## src/rtl/lens_motor_arbiter_if.sv

```systemverilog
// -----------------------------------------------------------------------------
// lens_motor_arbiter_if
// Bundles the request/grant signals exchanged between the requesters (camera
// command decoder, AF trigger/engine, motor driver status) and the lens motor
// arbiter.
//   master : requester side - drives requests and motor status, sees grants
//   slave  : arbiter side   - samples requests, drives grants and status
// Signals:
//   zoom_req, focus_req, af_req : level requests (af_req rising edge arms AF)
//   af_done                     : one-cycle pulse, AF search finished
//   motor_busy                  : driver still moving, holds settle open
//   grant_zoom/focus/af         : one-hot ownership of the motor
//   motor_sel                   : 00 none, 01 zoom, 10 focus, 11 AF
//   settle_busy                 : settle window active
//   af_pending                  : AF armed, waiting for a grant
//   af_timeout                  : one-cycle pulse on AF timeout abort
// -----------------------------------------------------------------------------
interface lens_motor_arbiter_if;
  logic       zoom_req;
  logic       focus_req;
  logic       af_req;
  logic       af_done;
  logic       motor_busy;
  logic       grant_zoom;
  logic       grant_focus;
  logic       grant_af;
  logic [1:0] motor_sel;
  logic       settle_busy;
  logic       af_pending;
  logic       af_timeout;

  modport master (
    output zoom_req, focus_req, af_req, af_done, motor_busy,
    input  grant_zoom, grant_focus, grant_af, motor_sel,
           settle_busy, af_pending, af_timeout
  );

  modport slave (
    input  zoom_req, focus_req, af_req, af_done, motor_busy,
    output grant_zoom, grant_focus, grant_af, motor_sel,
           settle_busy, af_pending, af_timeout
  );
endinterface

```

## src/rtl/lens_motor_arbiter.sv

```systemverilog
// -----------------------------------------------------------------------------
// lens_motor_arbiter
// Fixed-priority arbiter for the shared lens motor driver. Priority is
// zoom > manual focus > auto-focus. Every release passes through a settle
// window (extended while the driver reports motor_busy) before the next
// arbitration. A zoom release re-arms AF so focus is re-acquired after a
// zoom move; manual focus cancels a pending AF.
//
// Optional build macro: LENS_AF_TIMEOUT_EN
//   defined   : AF grants are bounded to AF_TIMEOUT cycles; on expiry
//               af_timeout pulses, the motor is released and AF is not rearmed.
//   undefined : no timeout counter, af_timeout tied low.
//
// Ports:
//   clk  : system clock
//   rst  : asynchronous active-low reset
//   bus  : lens_motor_arbiter_if.slave (requests in, grants/status out)
// All outputs are registered; a request sampled in cycle N is granted in N+1.
// -----------------------------------------------------------------------------
module lens_motor_arbiter #(
  parameter int unsigned SETTLE_CYCLES = 2950000,
  parameter int unsigned AF_TIMEOUT    = 59000000,
  parameter int          CNT_W         = 32
) (
  input  logic                 clk,
  input  logic                 rst,
  lens_motor_arbiter_if.slave  bus
);

  typedef enum logic [2:0] {
    S_IDLE,
    S_ZOOM,
    S_FOCUS,
    S_AF,
    S_SETTLE
  } state_t;

  // A zero-length settle window would let a grant follow a release with no
  // mechanical rest at all, so it is stretched to one cycle.
  localparam int unsigned     SETTLE_EFF  = (SETTLE_CYCLES == 0) ? 1 : SETTLE_CYCLES;
  localparam logic [CNT_W-1:0] SETTLE_LAST = CNT_W'(SETTLE_EFF - 1);

  state_t           state_q, state_d;
  logic [CNT_W-1:0] settle_cnt_q, settle_cnt_d;
  logic             af_pending_q, af_pending_d;
  logic             af_timeout_d;
  logic             af_req_q;
  logic             af_rise;

  logic             grant_zoom_q;
  logic             grant_focus_q;
  logic             grant_af_q;
  logic [1:0]       motor_sel_q;
  logic             settle_busy_q;
  logic             af_timeout_q;

`ifdef LENS_AF_TIMEOUT_EN
  localparam logic [CNT_W-1:0] AF_LAST = CNT_W'(AF_TIMEOUT - 1);
  logic [CNT_W-1:0] tmo_cnt_q, tmo_cnt_d;
`else
  // AF_TIMEOUT has no effect in this build; the block only references it.
  if (AF_TIMEOUT == 0) begin : g_af_timeout_unused
  end
`endif

  assign af_rise = bus.af_req & ~af_req_q;

  // NOTE: every signal written here gets a default before the case so that no
  // path leaves it unassigned; otherwise synthesis infers a latch.
  always_comb begin
    state_d      = state_q;
    settle_cnt_d = '0;  // counter is zero whenever not settling
    af_pending_d = af_pending_q;
    af_timeout_d = 1'b0;
`ifdef LENS_AF_TIMEOUT_EN
    tmo_cnt_d    = '0;
`endif

    // Manual focus owns the lens, so an AF trigger during it is dropped.
    if (af_rise && (state_q != S_FOCUS)) af_pending_d = 1'b1;

    case (state_q)
      S_IDLE: begin
        if (bus.zoom_req) begin
          state_d = S_ZOOM;
        end else if (bus.focus_req) begin
          state_d      = S_FOCUS;
          af_pending_d = 1'b0;
        end else if (af_pending_q) begin
          state_d      = S_AF;
          af_pending_d = 1'b0;
        end
      end

      S_ZOOM: begin
        if (!bus.zoom_req) begin
          state_d      = S_SETTLE;
          af_pending_d = 1'b1;  // refocus after every zoom move
        end
      end

      S_FOCUS: begin
        if (!bus.focus_req) state_d = S_SETTLE;
      end

      S_AF: begin
        // Preemption is checked before af_done so a zoom landing on the
        // same cycle as completion still rearms AF.
        if (bus.zoom_req) begin
          state_d      = S_SETTLE;
          af_pending_d = 1'b1;
        end else if (bus.focus_req || bus.af_done) begin
          state_d = S_SETTLE;
`ifdef LENS_AF_TIMEOUT_EN
        end else if (tmo_cnt_q == AF_LAST) begin
          state_d      = S_SETTLE;
          af_timeout_d = 1'b1;
          af_pending_d = 1'b0;  // an aborted search is not retried
        end else begin
          tmo_cnt_d = tmo_cnt_q + CNT_W'(1);
`endif
        end
      end

      S_SETTLE: begin
        // At terminal count the counter parks until the driver is idle.
        if (settle_cnt_q == SETTLE_LAST) begin
          settle_cnt_d = settle_cnt_q;
          if (!bus.motor_busy) state_d = S_IDLE;
        end else begin
          settle_cnt_d = settle_cnt_q + CNT_W'(1);
        end
      end

      default: state_d = S_IDLE;
    endcase

    if (state_d != S_SETTLE) settle_cnt_d = '0;
  end

  // NOTE: state is updated with non-blocking assignments so every register
  // samples the pre-edge values, independent of statement order.
  always_ff @(posedge clk or negedge rst) begin
    if (!rst) begin
      state_q       <= S_IDLE;
      settle_cnt_q  <= '0;
      af_pending_q  <= 1'b0;
      af_req_q      <= 1'b0;
      grant_zoom_q  <= 1'b0;
      grant_focus_q <= 1'b0;
      grant_af_q    <= 1'b0;
      motor_sel_q   <= 2'b00;
      settle_busy_q <= 1'b0;
      af_timeout_q  <= 1'b0;
`ifdef LENS_AF_TIMEOUT_EN
      tmo_cnt_q     <= '0;
`endif
    end else begin
      state_q       <= state_d;
      settle_cnt_q  <= settle_cnt_d;
      af_pending_q  <= af_pending_d;
      af_req_q      <= bus.af_req;
      // Outputs are decoded from the next state so they line up with it.
      grant_zoom_q  <= (state_d == S_ZOOM);
      grant_focus_q <= (state_d == S_FOCUS);
      grant_af_q    <= (state_d == S_AF);
      settle_busy_q <= (state_d == S_SETTLE);
      af_timeout_q  <= af_timeout_d;
      case (state_d)
        S_ZOOM:  motor_sel_q <= 2'b01;
        S_FOCUS: motor_sel_q <= 2'b10;
        S_AF:    motor_sel_q <= 2'b11;
        default: motor_sel_q <= 2'b00;
      endcase
`ifdef LENS_AF_TIMEOUT_EN
      tmo_cnt_q     <= tmo_cnt_d;
`endif
    end
  end

  assign bus.grant_zoom  = grant_zoom_q;
  assign bus.grant_focus = grant_focus_q;
  assign bus.grant_af    = grant_af_q;
  assign bus.motor_sel   = motor_sel_q;
  assign bus.settle_busy = settle_busy_q;
  assign bus.af_pending  = af_pending_q;
  assign bus.af_timeout  = af_timeout_q;

endmodule

```

## src/flat_wrapper.sv

```systemverilog
// flat-port wrapper written by rule: the top's interface ports become plain ports
module lens_motor_arbiter_flat 
#(
  parameter int unsigned SETTLE_CYCLES = 2950000,
  parameter int unsigned AF_TIMEOUT    = 59000000,
  parameter int          CNT_W         = 32
)
  (clk, rst, bus_zoom_req, bus_focus_req, bus_af_req, bus_af_done, bus_motor_busy, bus_grant_zoom, bus_grant_focus, bus_grant_af, bus_motor_sel, bus_settle_busy, bus_af_pending, bus_af_timeout);
  lens_motor_arbiter_if bus_i ();
  input  logic clk;
  input  logic rst;
  input wire logic [$bits(bus_i.zoom_req)-1:0] bus_zoom_req;
  input wire logic [$bits(bus_i.focus_req)-1:0] bus_focus_req;
  input wire logic [$bits(bus_i.af_req)-1:0] bus_af_req;
  input wire logic [$bits(bus_i.af_done)-1:0] bus_af_done;
  input wire logic [$bits(bus_i.motor_busy)-1:0] bus_motor_busy;
  output wire logic [$bits(bus_i.grant_zoom)-1:0] bus_grant_zoom;
  output wire logic [$bits(bus_i.grant_focus)-1:0] bus_grant_focus;
  output wire logic [$bits(bus_i.grant_af)-1:0] bus_grant_af;
  output wire logic [$bits(bus_i.motor_sel)-1:0] bus_motor_sel;
  output wire logic [$bits(bus_i.settle_busy)-1:0] bus_settle_busy;
  output wire logic [$bits(bus_i.af_pending)-1:0] bus_af_pending;
  output wire logic [$bits(bus_i.af_timeout)-1:0] bus_af_timeout;
  assign bus_i.zoom_req = bus_zoom_req;
  assign bus_i.focus_req = bus_focus_req;
  assign bus_i.af_req = bus_af_req;
  assign bus_i.af_done = bus_af_done;
  assign bus_i.motor_busy = bus_motor_busy;
  assign bus_grant_zoom = bus_i.grant_zoom;
  assign bus_grant_focus = bus_i.grant_focus;
  assign bus_grant_af = bus_i.grant_af;
  assign bus_motor_sel = bus_i.motor_sel;
  assign bus_settle_busy = bus_i.settle_busy;
  assign bus_af_pending = bus_i.af_pending;
  assign bus_af_timeout = bus_i.af_timeout;
  lens_motor_arbiter #(.SETTLE_CYCLES(SETTLE_CYCLES), .AF_TIMEOUT(AF_TIMEOUT), .CNT_W(CNT_W)) u_core (.clk(clk), .rst(rst), .bus(bus_i));
endmodule
```

## config.mk

```make
export PLATFORM = asap7
export DESIGN_NAME = lens_motor_arbiter_flat
export DESIGN_NICKNAME = d
export VERILOG_FILES = /design/src/rtl/lens_motor_arbiter_if.sv /design/src/rtl/lens_motor_arbiter.sv /design/src/flat_wrapper.sv
export SDC_FILE = /design/constraint.sdc
export NUM_CORES = 1
export LEC_CHECK = 0
export BUFFER_PORTS_ARGS = -buffer_cell BUFx4_ASAP7_75t_R
export CAP_MARGIN = 40
export CORE_AREA = 1.5 1.5 8.9 9.1
export CORNER = BC
export CTS_BUF_LIST = BUFx2_ASAP7_75t_R BUFx4_ASAP7_75t_R BUFx8_ASAP7_75t_R
export DETAILED_ROUTE_END_ITERATION = 8
export DIE_AREA = 0 0 10.4 10.6
export PLACE_DENSITY = 0.79
export SLEW_MARGIN = 20
export SYNTH_ARGS = -nofsm -noshare
export SYNTH_HDL_FRONTEND = slang
export SYNTH_SLANG_ARGS = --single-unit
export TNS_END_PERCENT = 10
```

## constraint.sdc

```tcl
# times in ps, capacitances in fF
create_clock -name clk -period 640 [get_ports clk]
set_clock_uncertainty 5 [all_clocks]
set_input_delay 96 -clock clk [delete_from_list [all_inputs] [get_ports clk]]
set_output_delay 96 -clock clk [all_outputs]
set_load 1 [all_outputs]
```

## Word-level counts from Yosys, hierarchy flattened

Cells that the tools add are included.

| storage, ports and cells | value |
|---|---|
| register bits | 43 |
| input port bits | 7 |
| output and inout bits | 8 |
| word-level logic and storage cells | 48 |

| cells by class | value |
|---|---|
| $add $sub $neg | 1 |
| equality and inequality tests | 12 |
| multiplexer cells | 21 |
| bitwise gates (word level) | 2 |
| reduce and logical (&&, ||, !) cells | 3 |

Operators by type and width:

| kind | number |
|---|---|
| 32-bit 2-to-1 mux | 3 |
| 32-bit by 1-bit adder with 32-bit output, second input constant | 1 |
| 32-bit by 22-bit == test with 1-bit output, second input constant | 1 |
| 3-bit 2-to-1 mux | 9 |
| 3-bit one-hot mux with 5 select lines | 1 |
| 3-bit by 2-bit == test with 1-bit output, second input constant | 4 |
| 3-bit by 1-bit == test with 1-bit output, second input constant | 2 |
| 3-bit == test, second input constant | 2 |
| 1-bit 2-to-1 mux | 6 |
| 3-bit inequality test, second input constant | 2 |
| 2-bit one-hot mux with 3 select lines | 1 |
| 3-bit logical NOT | 1 |
| 3-bit by 2-bit inequality test with 1-bit output, second input constant | 1 |
| 1-bit one-hot mux with 3 select lines | 1 |
| 1-bit bitwise AND | 1 |
| 1-bit logical AND | 1 |
| 1-bit logical OR | 1 |
| 1-bit NOT | 1 |

## Depth between registers and ports, before layout

Gate-level depths: netlist of the first run.

| logic depth | value |
|---|---|
| depth after elaboration | 8 |
| gate-level depth with buffers | 7 |
| mapped depth without buffers | 5 |

## Least setup slack after synthesis of the first run

OpenSTA, ideal clock, no wires.

| timing path | value |
|---|---|
| kind | reg-to-reg |
| start point | register u_core.settle_cnt_q[0] |
| end point | register u_core.settle_cnt_q[20] |
| library setup time | 14.6 ps |
| arrival | 223.2 ps |
| required time | 620.4 ps |
| path slack | 397.2 ps |
| cell stages (with the launch flop) | 7 |
| path buffers | 1 |
| clock period less this slack | 242.8 ps |
| path through | DFFASRHQNx1 > OR5x1 > OR5x1 > BUFx6f > OR3x1 > XOR2x2 > AND2x2 |

| between the ends | value |
|---|---|
| cells in the longest elaborated chain, start to end | 5 |

Ends and longest elaborated chain:

| what | RTL line | source |
|---|---|---|
| start: declaration | lens_motor_arbiter.sv:44 | `logic [CNT_W-1:0] settle_cnt_q, settle_cnt_d;` |
| start signal: assignment | lens_motor_arbiter.sv:160 | `settle_cnt_q <= settle_cnt_d;` |
| parallel branches: the longest is 5 deep, another holds 32-bit by 1-bit adder with 32-bit output | - |  |

Several ways; the timed one is not identified. The select of a mux whose other input is x is not followed.
A chain may end at the register's enable or synchronous reset.

## Worst setup path in the final report of the first run

| timing path | value |
|---|---|
| start point | register u_core.settle_cnt_q[0] |
| end point | register u_core.settle_cnt_q[30] |

The elaborated chain is that of the path after synthesis.

==> results.md, run 1 <==
Drt:
- The M4 wire length is between 50 and 60 µm.
- The residual antenna-violating net count after detailed routing is 0.
- After detailed routing, the wire length on M2 is approximately 200 µm.
- After detailed routing, the average wire length per cell comes to ~1.7 µm.
- After the first detailed-routing iteration, the DRC count stood at between 50 and 60.
- The number of vias per cell after detailed routing is 6.94.
- The first-pass detailed-route iteration total is 2.
- The wire length on M3 is between 200 and 300 µm.
- For this run, design rule violations remaining after detail routing come to 0.
- The sum of routed wire length over all layers is 543 µm.
- The total via count after detailed routing is approximately 2,200.

Job:
- The max-capacitance violation count is 0.

Cells and area:
- The fraction of final layout cells with drive strength greater than 1 is 0.205.
- The layout has 295 filler cells.
- The area growth from synthesis to layout is 15.1%.
- In the layout the commonest cells are 40 x DFFASRHQNx1, 40 x TIEHIx1, 20 x AND3x1.
- The post-route cell area is approximately 36 µm².
- 0 antenna diodes ended up in the layout.
- In the final layout, the multi-input gates occupy between 10 and 15 µm².
- In the final layout, flip-flops and latches occupy around 15 µm².
- The non-filler instance count after layout is 317.
- In the final design database the tool counted 269 nets.

Die:
- The area enclosed by the die boundary is roughly 110 µm².
- The number of core rows is 27.
- The top-level port count is 15.
- For this configuration, the core starts out at a cell density of 0.584.
- The floorplan step defined a core boundary enclosing roughly 54 µm².
- The die span in y is 10.6 µm.
- The die boundary width is roughly 10 µm.

Worst setup path:
- The startpoint of the lowest-slack register-to-register path is u_core.settle_cnt_q[0].
- The reg2reg setup slack is 366 ps.
- The startpoint-to-endpoint class of the critical path is reg -> reg.
- The worst register-to-register path has a depth of 5.
- STA classifies the critical path startpoint as a flop.
- The maximum fanout along the worst path is 13.
- Data on the critical path is required at its endpoint by approximately 660 ps.
- The worst setup path is captured at a flop.
- Data arrives at the worst endpoint at roughly 300 ps.
- The worst register-to-register path ends at u_core.settle_cnt_q[30].

STA:
- Derived from the worst setup path, the maximum achievable clock frequency is between 3000 and 4000 MHz.
- The measured slew at the worst slew-check pin is ~130 ps.
- The worst pin sits at a relative slew slack of 0.595.
- The number of hold violations in the final report is 0.
- The number of setup violations in the final report is 0.
- Final hold analysis gives a worst-case slack of 38.6 ps.
- Of the available clock period, the critical path in the final layout requires 0.428.
- The worst path in the final design needs a cycle of 274 ps, including I/O delays and setup.
- Setup repair after global routing left no endpoint under its margin.
- The summed negative setup slack over all endpoints is 0 ps.
- The final number of max-transition violations was 0.

Clocking:
- The clock latency of the later-clocked register in the worst-skew pair is 39 ps.
- CTS built an H-tree with a depth of 2.
- Clock tree synthesis selected as its root buffer the cell BUFx2.
- The number of instances resized during post-cts repair is 0.
- After clock tree synthesis, the flow added hold-fix buffers numbering 0.
- The worst-case clock buffer depth is 2.
- The number of setup buffers added after CTS is 0.
- The clock tree from TritonCTS is built.
- The clock net sink count is 40.
- The clock-pin slew on the worst setup and hold paths is 26 ps.
- The clock buffer count from CTS is 5.

GRT:
- Across every metal layer, demand over resource in global routing totals 0.0631.
- Entering global routing, the biggest net connects 41 pins.
- The wire length of the first global-routing pass is approximately 930 µm.
- The number of global-route vias before repair was roughly 2,000.
- After global routing the overflow that remains totals 0.

Placed design:
- The post-place instance area is between 30 and 40 µm².
- At the end of routability-driven placement, the weighted congestion stood at roughly 0.55.
- The number of placed instances, taps included is 309.
- The half-perimeter wire length of the detailed placement result is ~400 µm.
- Input and output buffers added on the ports amount to 13.

Logic synthesis:
- The mapped netlist covers ~31 µm².
- The average instance area after synthesis is 0.149 µm².
- For this run, the number of Yosys warnings is 1.
- Synthesis produced a netlist whose cell count is between 200 and 250.
- The most used flip-flop cell after synthesis is DFFASRHQNx1.
- The count of distinct cell types in the synthesized netlist is 30.
- The share of the Yosys chip area taken by registers is 0.485.
- After synthesis, the share of flip-flops with an asynchronous set or reset is 1.00.
- The number of synthesized register bits is 40.

Worst hold path:
- The endpoint of the worst hold path is u_core.settle_cnt_q[27].
- Along the worst hold path, the cell count comes to 1.
- The launch point of the worst hold path is u_core.settle_cnt_q[27].
- The classification of the worst-slack hold path is reg -> reg.

Pwr:
- The analysis attributes to cell leakage a power of between 15 and 20 nW.
- The total chip power is between 0.2 and 0.25 mW.
- Dividing total power by cell area gives a power density of between 5000 and 6000 nW/µm².
- IR analysis of the VDD net gives a maximum drop of ~1.5 mV.

Outcome:
- The flow ran to the end, and the final reports show no timing, DRC or antenna violations.
[cells by family (layout without fill, tap and decap cells)]
| family | after synthesis | after routing | share of synthesized area |
|---|---|---|---|
| buffers and inverters | 26 | 40 | 0.0452 |
| and+or+nand+nor | 102 | 102 | 0.313 |
| AOI/OAI and AO/OA | 34 | 34 | 0.124 |
| other | 2 | 41 | 0.00280 |
| DFF | 40 | 40 | 0.485 |
| xor gates and xnor gates | 6 | 6 | 0.0308 |
[cells in the mapped netlist, types with 5 or more instances]
library cell / instances / area [µm²]
NAND2x1: 15 / 1.31
OR3x1: 15 / 1.31
NOR2x1: 6 / 0.525
AND2x2: 7 / 0.612
OR4x1: 14 / 1.43
DFFASRHQNx1: 40 / 15.2
OAI21x1: 9 / 1.05
INVx1: 19 / 0.831
OA211x2: 7 / 0.816
AND3x1: 20 / 1.75
OR2x2: 7 / 0.612
XOR2x2: 5 / 0.802
OR5x1: 10 / 1.17
AO21x1: 8 / 0.700
BUFx2: 6 / 0.437
[flip-flops by register name, summed over array words and instances (netlist names)]
signal / flops
u_core.bus.grant_zoom: 1
u_core.bus.af_pending: 1
u_core.bus.motor_sel: 1
u_core.af_req_q: 1
u_core.settle_cnt_q: 32
u_core.state_q: 1
u_core.bus.grant_focus: 1
u_core.bus.grant_af: 1
u_core.bus.settle_busy: 1
[area by class of cell]
cell class	instances	share of cell area
clock buffers	8	0.0190
inverters	19	0.0231
multi-input cells	142	0.406
flip-flops and latches	40	0.421
well taps	54	0.0437
tie cells	41	0.0498
repair buffers	13	0.0369
[routing by layer]
metal	part of all wire	vias up	global-route usage
M1	-	813	-
M7	0	-	0
M3	0.52	136	0.133
M5	0.020	0	0.0152
M4	0.096	15	0.0216
M2	0.36	1237	0.136
M6	0	0	0
[critical path, cell delays in order, from the launching register on]
cell,delay [ps]
DFFASRHQNx1,59
OR5x1,47
OR5x1,66
OR3x1,40
XOR2x2,28
AND2x2,14
[worst max path at each step]
| stage | endpoint | depth (start not counted) | start | slack, ps |
|---|---|---|---|---|
| 2_1_floorplan | u_core.settle_cnt_q[20] | 6 | u_core.settle_cnt_q[0] | 397 |
| 3_3_place_gp | u_core.settle_cnt_q[30] | 5 | u_core.settle_cnt_q[0] | 376 |
| 3_5_place_dp | u_core.settle_cnt_q[30] | 5 | u_core.settle_cnt_q[0] | 371 |
| 4_1_cts | u_core.settle_cnt_q[30] | 5 | u_core.settle_cnt_q[0] | 366 |
| 5_1_grt | u_core.settle_cnt_q[30] | 5 | u_core.settle_cnt_q[0] | 358 |
| 6_report | u_core.settle_cnt_q[30] | 5 | u_core.settle_cnt_q[0] | 366 |
[metrics by stage]
| step | utilization | setup slack, ps |
|---|---|---|
| finish | 0.672 | 366 |
| CTS | 0.672 | 366 |
| detailed placement | 0.660 | 371 |
| global placement | 0.660 | 376 |
| global route | 0.672 | 358 |
| floorplan | - | 397 |
[power by group]
part	switching [mW]	internal (mW)	total [mW]
Combinational	0.0364	0.0348	0.0712
Clock	0.0295	0.0215	0.0511
Sequential	0.0126	0.0699	0.0825
Total	0.0785	0.126	0.205
(Power assumes the default switching activity.)
==> run 2, diff against run 1 <==
==> constraint.sdc (replaced) <==
# times in ps, capacitances in fF
create_clock -name clk -period 260 [get_ports clk]
set_clock_uncertainty 5 [all_clocks]
set_input_delay 39 -clock clk [delete_from_list [all_inputs] [get_ports clk]]
set_output_delay 39 -clock clk [all_outputs]
set_load 1 [all_outputs]
==> run 2 against run 1 <==
Net effect:
- clock power grew 110%
- hold slack lost 38 ps
- combinational power grew to 2.9 times the previous value
- die area is the same
- cell count grew 3.8%
- critical path depth grew 1
- routed wire length shrank 1.8%
- setup slack lost 350 ps
- core utilization grew 1.7 points
- critical path type unchanged
- highest routed layer unchanged
==> results.md, run 2 (synthesis results as in run 1) <==
Clocking:
- The number of buffers inserted by post-CTS setup repair is 0 (unchanged).
- The clock-pin slew on the worst setup and hold paths is 27 ps (about the same).
- The clock latency of the later-clocked register in the worst-skew pair is 39 ps (about the same).
- The root cell of the clock tree is BUFx2.
- TritonCTS built the clock tree.
- The number of instances resized during post-cts repair is 0 (unchanged).
- The number of levels in the clock H-tree was 2 (unchanged).
- The worst-case clock buffer depth came to 2 (unchanged).
- The clock net sink count is 40 (unchanged).
- The clock buffer count from CTS is 5 (unchanged).
- The number of buffers inserted by hold repair at cts is 1 (+1).

Worst setup path:
- The cell with the largest stage delay on the worst path is DFFASRHQNx1.
- The critical path endpoint category is a flop.
- Walking the worst path, the cells encountered are OR5x1 -> OR5x1 -> BUFx3 -> OR2x6 -> OR4x1 -> AOI21x1.
- The worst setup path is launched from a flop.
- The required time of the critical path came to 282 ps (-379 ps).
- The peak per-stage delay on the critical path is 56 ps (-10 ps).
- The startpoint-to-endpoint class of the critical path is reg -> reg.
- The most common cell type on the critical path is OR5x1.
- The arrival time at the worst endpoint was 268 ps (-27 ps).
- The maximum fanout along the worst path is 9 (-4).

GRT:
- The wire length of the first global-routing pass is 912 µm (-1.4%).
- The number of global-route vias before repair was 2,025 (-0.30%).
- The maximum number of pins on one net before global-route repair is 41 (unchanged).
- The overall track demand over capacity in global routing is 0.0626 (-0.000532).
- The remaining global-route overflow was 0 (unchanged).

Drt:
- The residual antenna-violating net count after detailed routing is 0 (unchanged).
- The sum of routed wire length over all layers is 533 µm (-1.8%).
- The DRC violation total after the first TritonRoute iteration came to 29 (-48%).
- The total via count after detailed routing is 2,264 (+2.9%).
- The total DRC errors in the routed layout is 0 (unchanged).
- The number of vias per cell after detailed routing is 6.88 (-0.89%).
- The average routed wire per standard cell is 1.62 µm (-5.4%).
- The first-pass detailed-route iteration total came to 4 (+2).

Job:
- The max-capacitance violation count was 0 (unchanged).

STA:
- The maximum clock rate is 4060 MHz (+11%).
- The summed negative setup slack over all endpoints is 0 ps (unchanged).
- The minimum clock period after layout is 246 ps (-28.0 ps).
- The post-route fraction of the period consumed by the critical path was 0.947 (+0.518).
- The number of hold violations in the final report is 0 (unchanged).
- The relative max-transition margin came to 0.717 (+0.123).
- The measured slew at the worst slew-check pin was 90.4 ps (-39.3 ps).
- Setup repair after global routing left no endpoint under its margin.
- The final number of max-transition violations is 0 (unchanged).
- The number of setup violations in the final report came to 0 (unchanged).

Cells and area:
- The post-route cell area was 36.9 µm² (+2.6%).
- The flip-flop count of the largest register, all copies and words added came to 32 (unchanged).
- The final core area utilization is 0.690 (+0.0172).
- The number of nets in the finished design is 281 (+4.5%).
- The top cell types in the final layout, fill and taps aside, are 40 x DFFASRHQNx1, 40 x TIEHIx1, 20 x AND3x1.
- Compared with the post-synthesis result, the final layout area differs by 18.0%.
- The fraction of final layout cells with drive strength greater than 1 was 0.240 (+0.0347).
- The layout filler cell count was 288 (-2.4%).
- u_core.settle_cnt_q holds more flip-flops than any other register.
- The final antenna diode count was 0 (unchanged).

Die:
- The area of the core is 53.5 µm² (unchanged).
- The number of core rows is 27 (unchanged).
- The die span in y is 10.6 µm (unchanged).
- The die boundary width is 10.4 µm (unchanged).
- The area enclosed by the die boundary is 110 µm² (unchanged).
- The top-level port count came to 15 (unchanged).
- The initial core utilization is 0.584 (unchanged).

Placed design:
- The number of buffer cells added on primary ports was 13 (unchanged).
- The half-perimeter wire length of the detailed placement result is 401 µm (+0.96%).
- The post-place instance area was 36.3 µm² (+2.7%).
- The routability congestion estimate is 0.538 (-2.5%).

Pwr:
- The switching share of total power is 0.393 (+0.00942).
- The maximum vdd ir drop is 3.34 mV (+120%).
- The switching power came to 0.197 mW (+150%).
- The portion of total power attributed to the clock network is 0.218 (-0.031).
- The static leakage is 17.0 nW (+9.0%).
- The part of the total power dissipated in combinational logic is 0.407 (+0.059).
- The internal power came to 0.304 mW (+140%).
- The power density normalized to cell area is 13,600 nW/µm² (+140%).
- The sequential group share of total power is 0.375 (-0.028).

Outcome:
- The flow ran to the end, and the final reports show no timing, DRC or antenna violations.

Worst hold path:
- The classification of the worst-slack hold path is in -> async.
[run 2: cell types whose count changed in the layout (fill, tap and decap cells not counted)]
cell | before | now
BUFx8 | 1 | 0
INVx3 | 0 | 1
BUFx3 | 0 | 11
INVx2 | 0 | 1
[run 2: area by class of cell]
type	count	area [µm²]	area share
tie	41	1.79	0.0486
timing repair buffer	25	2.36	0.0640
multi-input combinational	142	14.6	0.396
inverter	19	0.831	0.0225
clock inverter	2	0.131	0.00355
sequential	40	15.2	0.411
tap	54	1.57	0.0427
clock buffer	6	0.437	0.0118
[run 2: critical path: cells and delay by family (launching register included)]
| kind | cells | cell delay, ps |
|---|---|---|
| AND/OR/NAND/NOR | 4 | 136 |
| flip-flops | 1 | 56 |
| buffers and inverters | 1 | 25 |
| AO/OA/AOI/OAI | 1 | 10 |
[run 2: metal layers]
metal | wire [µm] | track usage | vias to the layer above
M3 | 270 | 0.126 | 134
M4 | 54 | 0.0216 | 18
M2 | 196 | 0.141 | 1275
M1 | - | - | 837
M6 | 0 | 0 | 0
M7 | 0 | 0 | -
M5 | 11 | 0.0167 | 0
[run 2: power groups by stage]
stage,Combinational (mW),Clock (mW),Sequential [mW]
global placement,0.203,0,0.193
global route,0.216,0.118,0.190
floorplan,0.136,0,0.197
finish,0.204,0.109,0.188
CTS,0.204,0.110,0.188
detailed placement,0.204,0,0.193
[run 2: final timing paths]
check                                        start                 endpoint  slack [ps]  cells after the start
max                         u_core.settle_cnt_q[1]  u_core.settle_cnt_q[27]          14                      6
min                                            rst  u_core.settle_cnt_q[14]         0.6                      1
max reg2reg                 u_core.settle_cnt_q[1]  u_core.settle_cnt_q[27]          14                      6
min reg2reg                u_core.settle_cnt_q[27]  u_core.settle_cnt_q[27]          38                      1
max in group asynchronous                      rst   u_core.settle_cnt_q[6]         221                      1
min in group clk                        bus_af_req          u_core.af_req_q           9                      2
[run 2: per-stage QoR]
step	power [mW]	hold WS, ps	setup WS [ps]	instances
after floorplan	0.333	17.1	17.2	249
after global placement	0.396	37.6	23.5	320
after detailed placement	0.397	37.3	20.4	320
after CTS	0.503	4.90	14.6	329
after global routing	0.524	3.04	8.78	329
final	0.501	0.552	13.9	329
==> run 3, diff against run 2 <==
--- a/config.mk
+++ b/config.mk
@@ -9,7 +9,7 @@
 export CAP_MARGIN = 40
 export CORE_AREA = 1.5 1.5 8.9 9.1
 export CORNER = BC
-export CTS_BUF_LIST = BUFx2_ASAP7_75t_R BUFx4_ASAP7_75t_R BUFx8_ASAP7_75t_R
+export CTS_BUF_LIST = BUFx16f_ASAP7_75t_R
 export DETAILED_ROUTE_END_ITERATION = 8
 export DIE_AREA = 0 0 10.4 10.6
 export PLACE_DENSITY = 0.79
==> run 3 against run 2 <==
Net effect:
- core utilization increased by 2.1 points
- sequential share of layout area decreased by 1.2 points
- largest power group is now the clock network
- via count decreased by 0.66%
- die area unchanged
- setup slack improved by 2.5 ps
- critical path type unchanged
- design area increased by 3.1%
==> results.md, run 3 (synthesis results as in run 1) <==
Die:
- The area of the core came to 53.5 µm² (unchanged).
- The die boundary width is 10.4 µm (unchanged).
- The area enclosed by the die boundary came to 110 µm² (unchanged).
- The die span in y is 10.6 µm (unchanged).
- The top-level port count was 15 (unchanged).
- The initial core utilization came to 0.584 (unchanged).
- The number of core rows is 27 (unchanged).

STA:
- The relative max-transition margin is 0.702 (-0.0155).
- Setup repair after global routing left no endpoint under its margin.
- The worst-case hold slack is 7.83 ps (+7.28 ps).
- The maximum clock rate is 4100 MHz (+1.0%).
- The number of hold violations in the final report is 0 (unchanged).
- The final number of max-transition violations is 0 (unchanged).
- The post-route fraction of the period consumed by the critical path is 0.937 (-0.00952).
- The number of setup violations in the final report is 0 (unchanged).
- The measured slew at the worst slew-check pin is 95.4 ps (+4.95 ps).
- The summed negative setup slack over all endpoints came to 0 ps (unchanged).
- The minimum clock period after layout came to 244 ps (-2.47 ps).

Drt:
- The average routed wire per standard cell is 1.65 µm (+2.0%).
- The first-pass detailed-route iteration total is 4 (unchanged).
- The number of vias per cell after detailed routing is 6.86 (-0.36%).
- The residual antenna-violating net count after detailed routing is 0 (unchanged).
- The sum of routed wire length over all layers was 542 µm (+1.7%).
- The total via count after detailed routing is 2,249 (-0.66%).
- The DRC violation total after the first TritonRoute iteration is 49 (+69%).
- The total DRC errors in the routed layout is 0 (unchanged).

Clocking:
- The clock net sink count was 40 (unchanged).
- The worst-case clock buffer depth is 2 (unchanged).
- CTS placed an instance of BUFx16f at the clock tree root.
- The number of buffers inserted by hold repair at cts was 0 (-1).
- The clock-pin slew on the worst setup and hold paths is 9 ps (-18 ps).
- The number of buffers inserted by post-CTS setup repair is 0 (unchanged).
- The number of instances resized during post-cts repair is 0 (unchanged).
- The clock buffer count from CTS is 5 (unchanged).
- The clock tree from TritonCTS is built.
- The clock latency of the later-clocked register in the worst-skew pair is 32 ps (-8 ps).
- The number of levels in the clock H-tree is 2 (unchanged).

Worst setup path:
- The launching element type of the critical path is a flop.
- The arrival time at the worst endpoint is 255 ps (-13 ps).
- The most common cell type on the critical path is OR5x1.
- The buffering stage count on the worst path with inverters included was 1 (unchanged).
- The cell count along the critical path is 6 (unchanged).
- The peak per-stage delay on the critical path is 50 ps (-6 ps).
- The critical path goes through OR5x1 -> OR5x1 -> BUFx3 -> OR2x6 -> OR4x1 -> AOI21x1.
- The reg-to-reg critical path endpoint is u_core.settle_cnt_q[27].
- The startpoint of the lowest-slack register-to-register path is u_core.settle_cnt_q[3].
- The maximum fanout along the worst path came to 9 (unchanged).
- The reg2reg setup slack came to 16 ps (+2 ps).
- The startpoint-to-endpoint class of the critical path is reg -> reg.
- The required time of the critical path is 271 ps (-10 ps).
- The largest individual stage delay along the critical path comes from the cell DFFASRHQNx1.
- The number of cell instances on the worst register-to-register path is 6 (unchanged).
- The critical path endpoint category is a flop.
- The family with the most delay on the worst path is simple AND/OR/NAND/NOR gates.

GRT:
- The wire length of the first global-routing pass is 922 µm (+1.1%).
- The maximum number of pins on one net before global-route repair was 41 (unchanged).
- The remaining global-route overflow was 0 (unchanged).
- The overall track demand over capacity in global routing was 0.0631 (+0.000449).
- The number of global-route vias before repair is 2,049 (+1.2%).

Cells and area:
- The number of nets in the finished design is 280 (-0.36%).
- The post-synthesis to final-layout area growth is 21.6%.
- The fraction of final layout cells with drive strength greater than 1 is 0.234 (-0.00642).
- The post-route cell area was 38.1 µm² (+3.1%).
- The register bank with the most flops is u_core.settle_cnt_q.
- The flip-flop count of the largest register, all copies and words added is 32 (unchanged).
- The final antenna diode count is 0 (unchanged).
- The final core area utilization is 0.711 (+0.0212).
- The top cell types in the final layout, fill and taps aside, are 40 x DFFASRHQNx1, 40 x TIEHIx1, 20 x INVx1, 20 x AND3x1.

Placed design:
- The half-perimeter wire length of the detailed placement result is 401 µm (unchanged).
- The post-place instance area is 36.3 µm² (unchanged).
- The number of buffer cells added on primary ports was 13 (unchanged).
- The routability congestion estimate is 0.538 (unchanged).

Pwr:
- The power density normalized to cell area was 17,500 nW/µm² (+29%).
- The static leakage is 18.4 nW (+7.9%).
- The maximum vdd ir drop is 6.15 mV (+84%).

Worst hold path:
- The depth of the worst hold-timing path is 1.
- The classification of the worst-slack hold path is in -> reg.
- The worst hold path terminates at u_core.af_req_q.
- The worst hold path begins at bus_af_req.

Job:
- The max-capacitance violation count is 0 (unchanged).

Outcome:
- The flow ran to the end, and the final reports show no timing, DRC or antenna violations.
-- run 3: worst max-delay path by stage --
stage / to / from / slack, ps
after global routing: u_core.settle_cnt_q[27] / u_core.settle_cnt_q[1] / 12
final: u_core.settle_cnt_q[27] / u_core.settle_cnt_q[3] / 16
after global placement: u_core.settle_cnt_q[27] / u_core.settle_cnt_q[1] / 23
after CTS: u_core.settle_cnt_q[27] / u_core.settle_cnt_q[3] / 18
after detailed placement: u_core.settle_cnt_q[27] / u_core.settle_cnt_q[1] / 20
after floorplan: u_core.settle_cnt_q[20] / u_core.settle_cnt_q[0] / 17
-- run 3: cell type report --
class                   instances  area (µm²)
inverters                      19       0.831
tie cells                      41        1.79
clock buffers                   5        1.60
fillers                       273        15.5
repair buffers                 24        2.29
flip-flops and latches         40        15.2
well taps                      54        1.57
multi-input cells             142        14.6
clock inverters                 3       0.175
-- run 3: per-layer routing --
layer,global-route usage,routed length (µm)
M2,0.142,200
M6,0,0
M4,0.0220,52
M7,0,0
M5,0.0133,9
M3,0.129,280
-- run 3: where the power goes --
part           switching (mW)  total, mW  internal, mW
Combinational           0.106      0.204        0.0977
Clock                  0.0938      0.273         0.179
Sequential             0.0163      0.191         0.174
-- run 3: stage by stage --
step	total power, mW	worst slack, ps	instances
6_report	0.667	16.4	328
5_1_grt	0.690	12.4	328
3_5_place_dp	0.397	20.4	320
4_1_cts	0.669	17.8	328
2_1_floorplan	0.333	17.2	249
3_3_place_gp	0.396	23.5	320
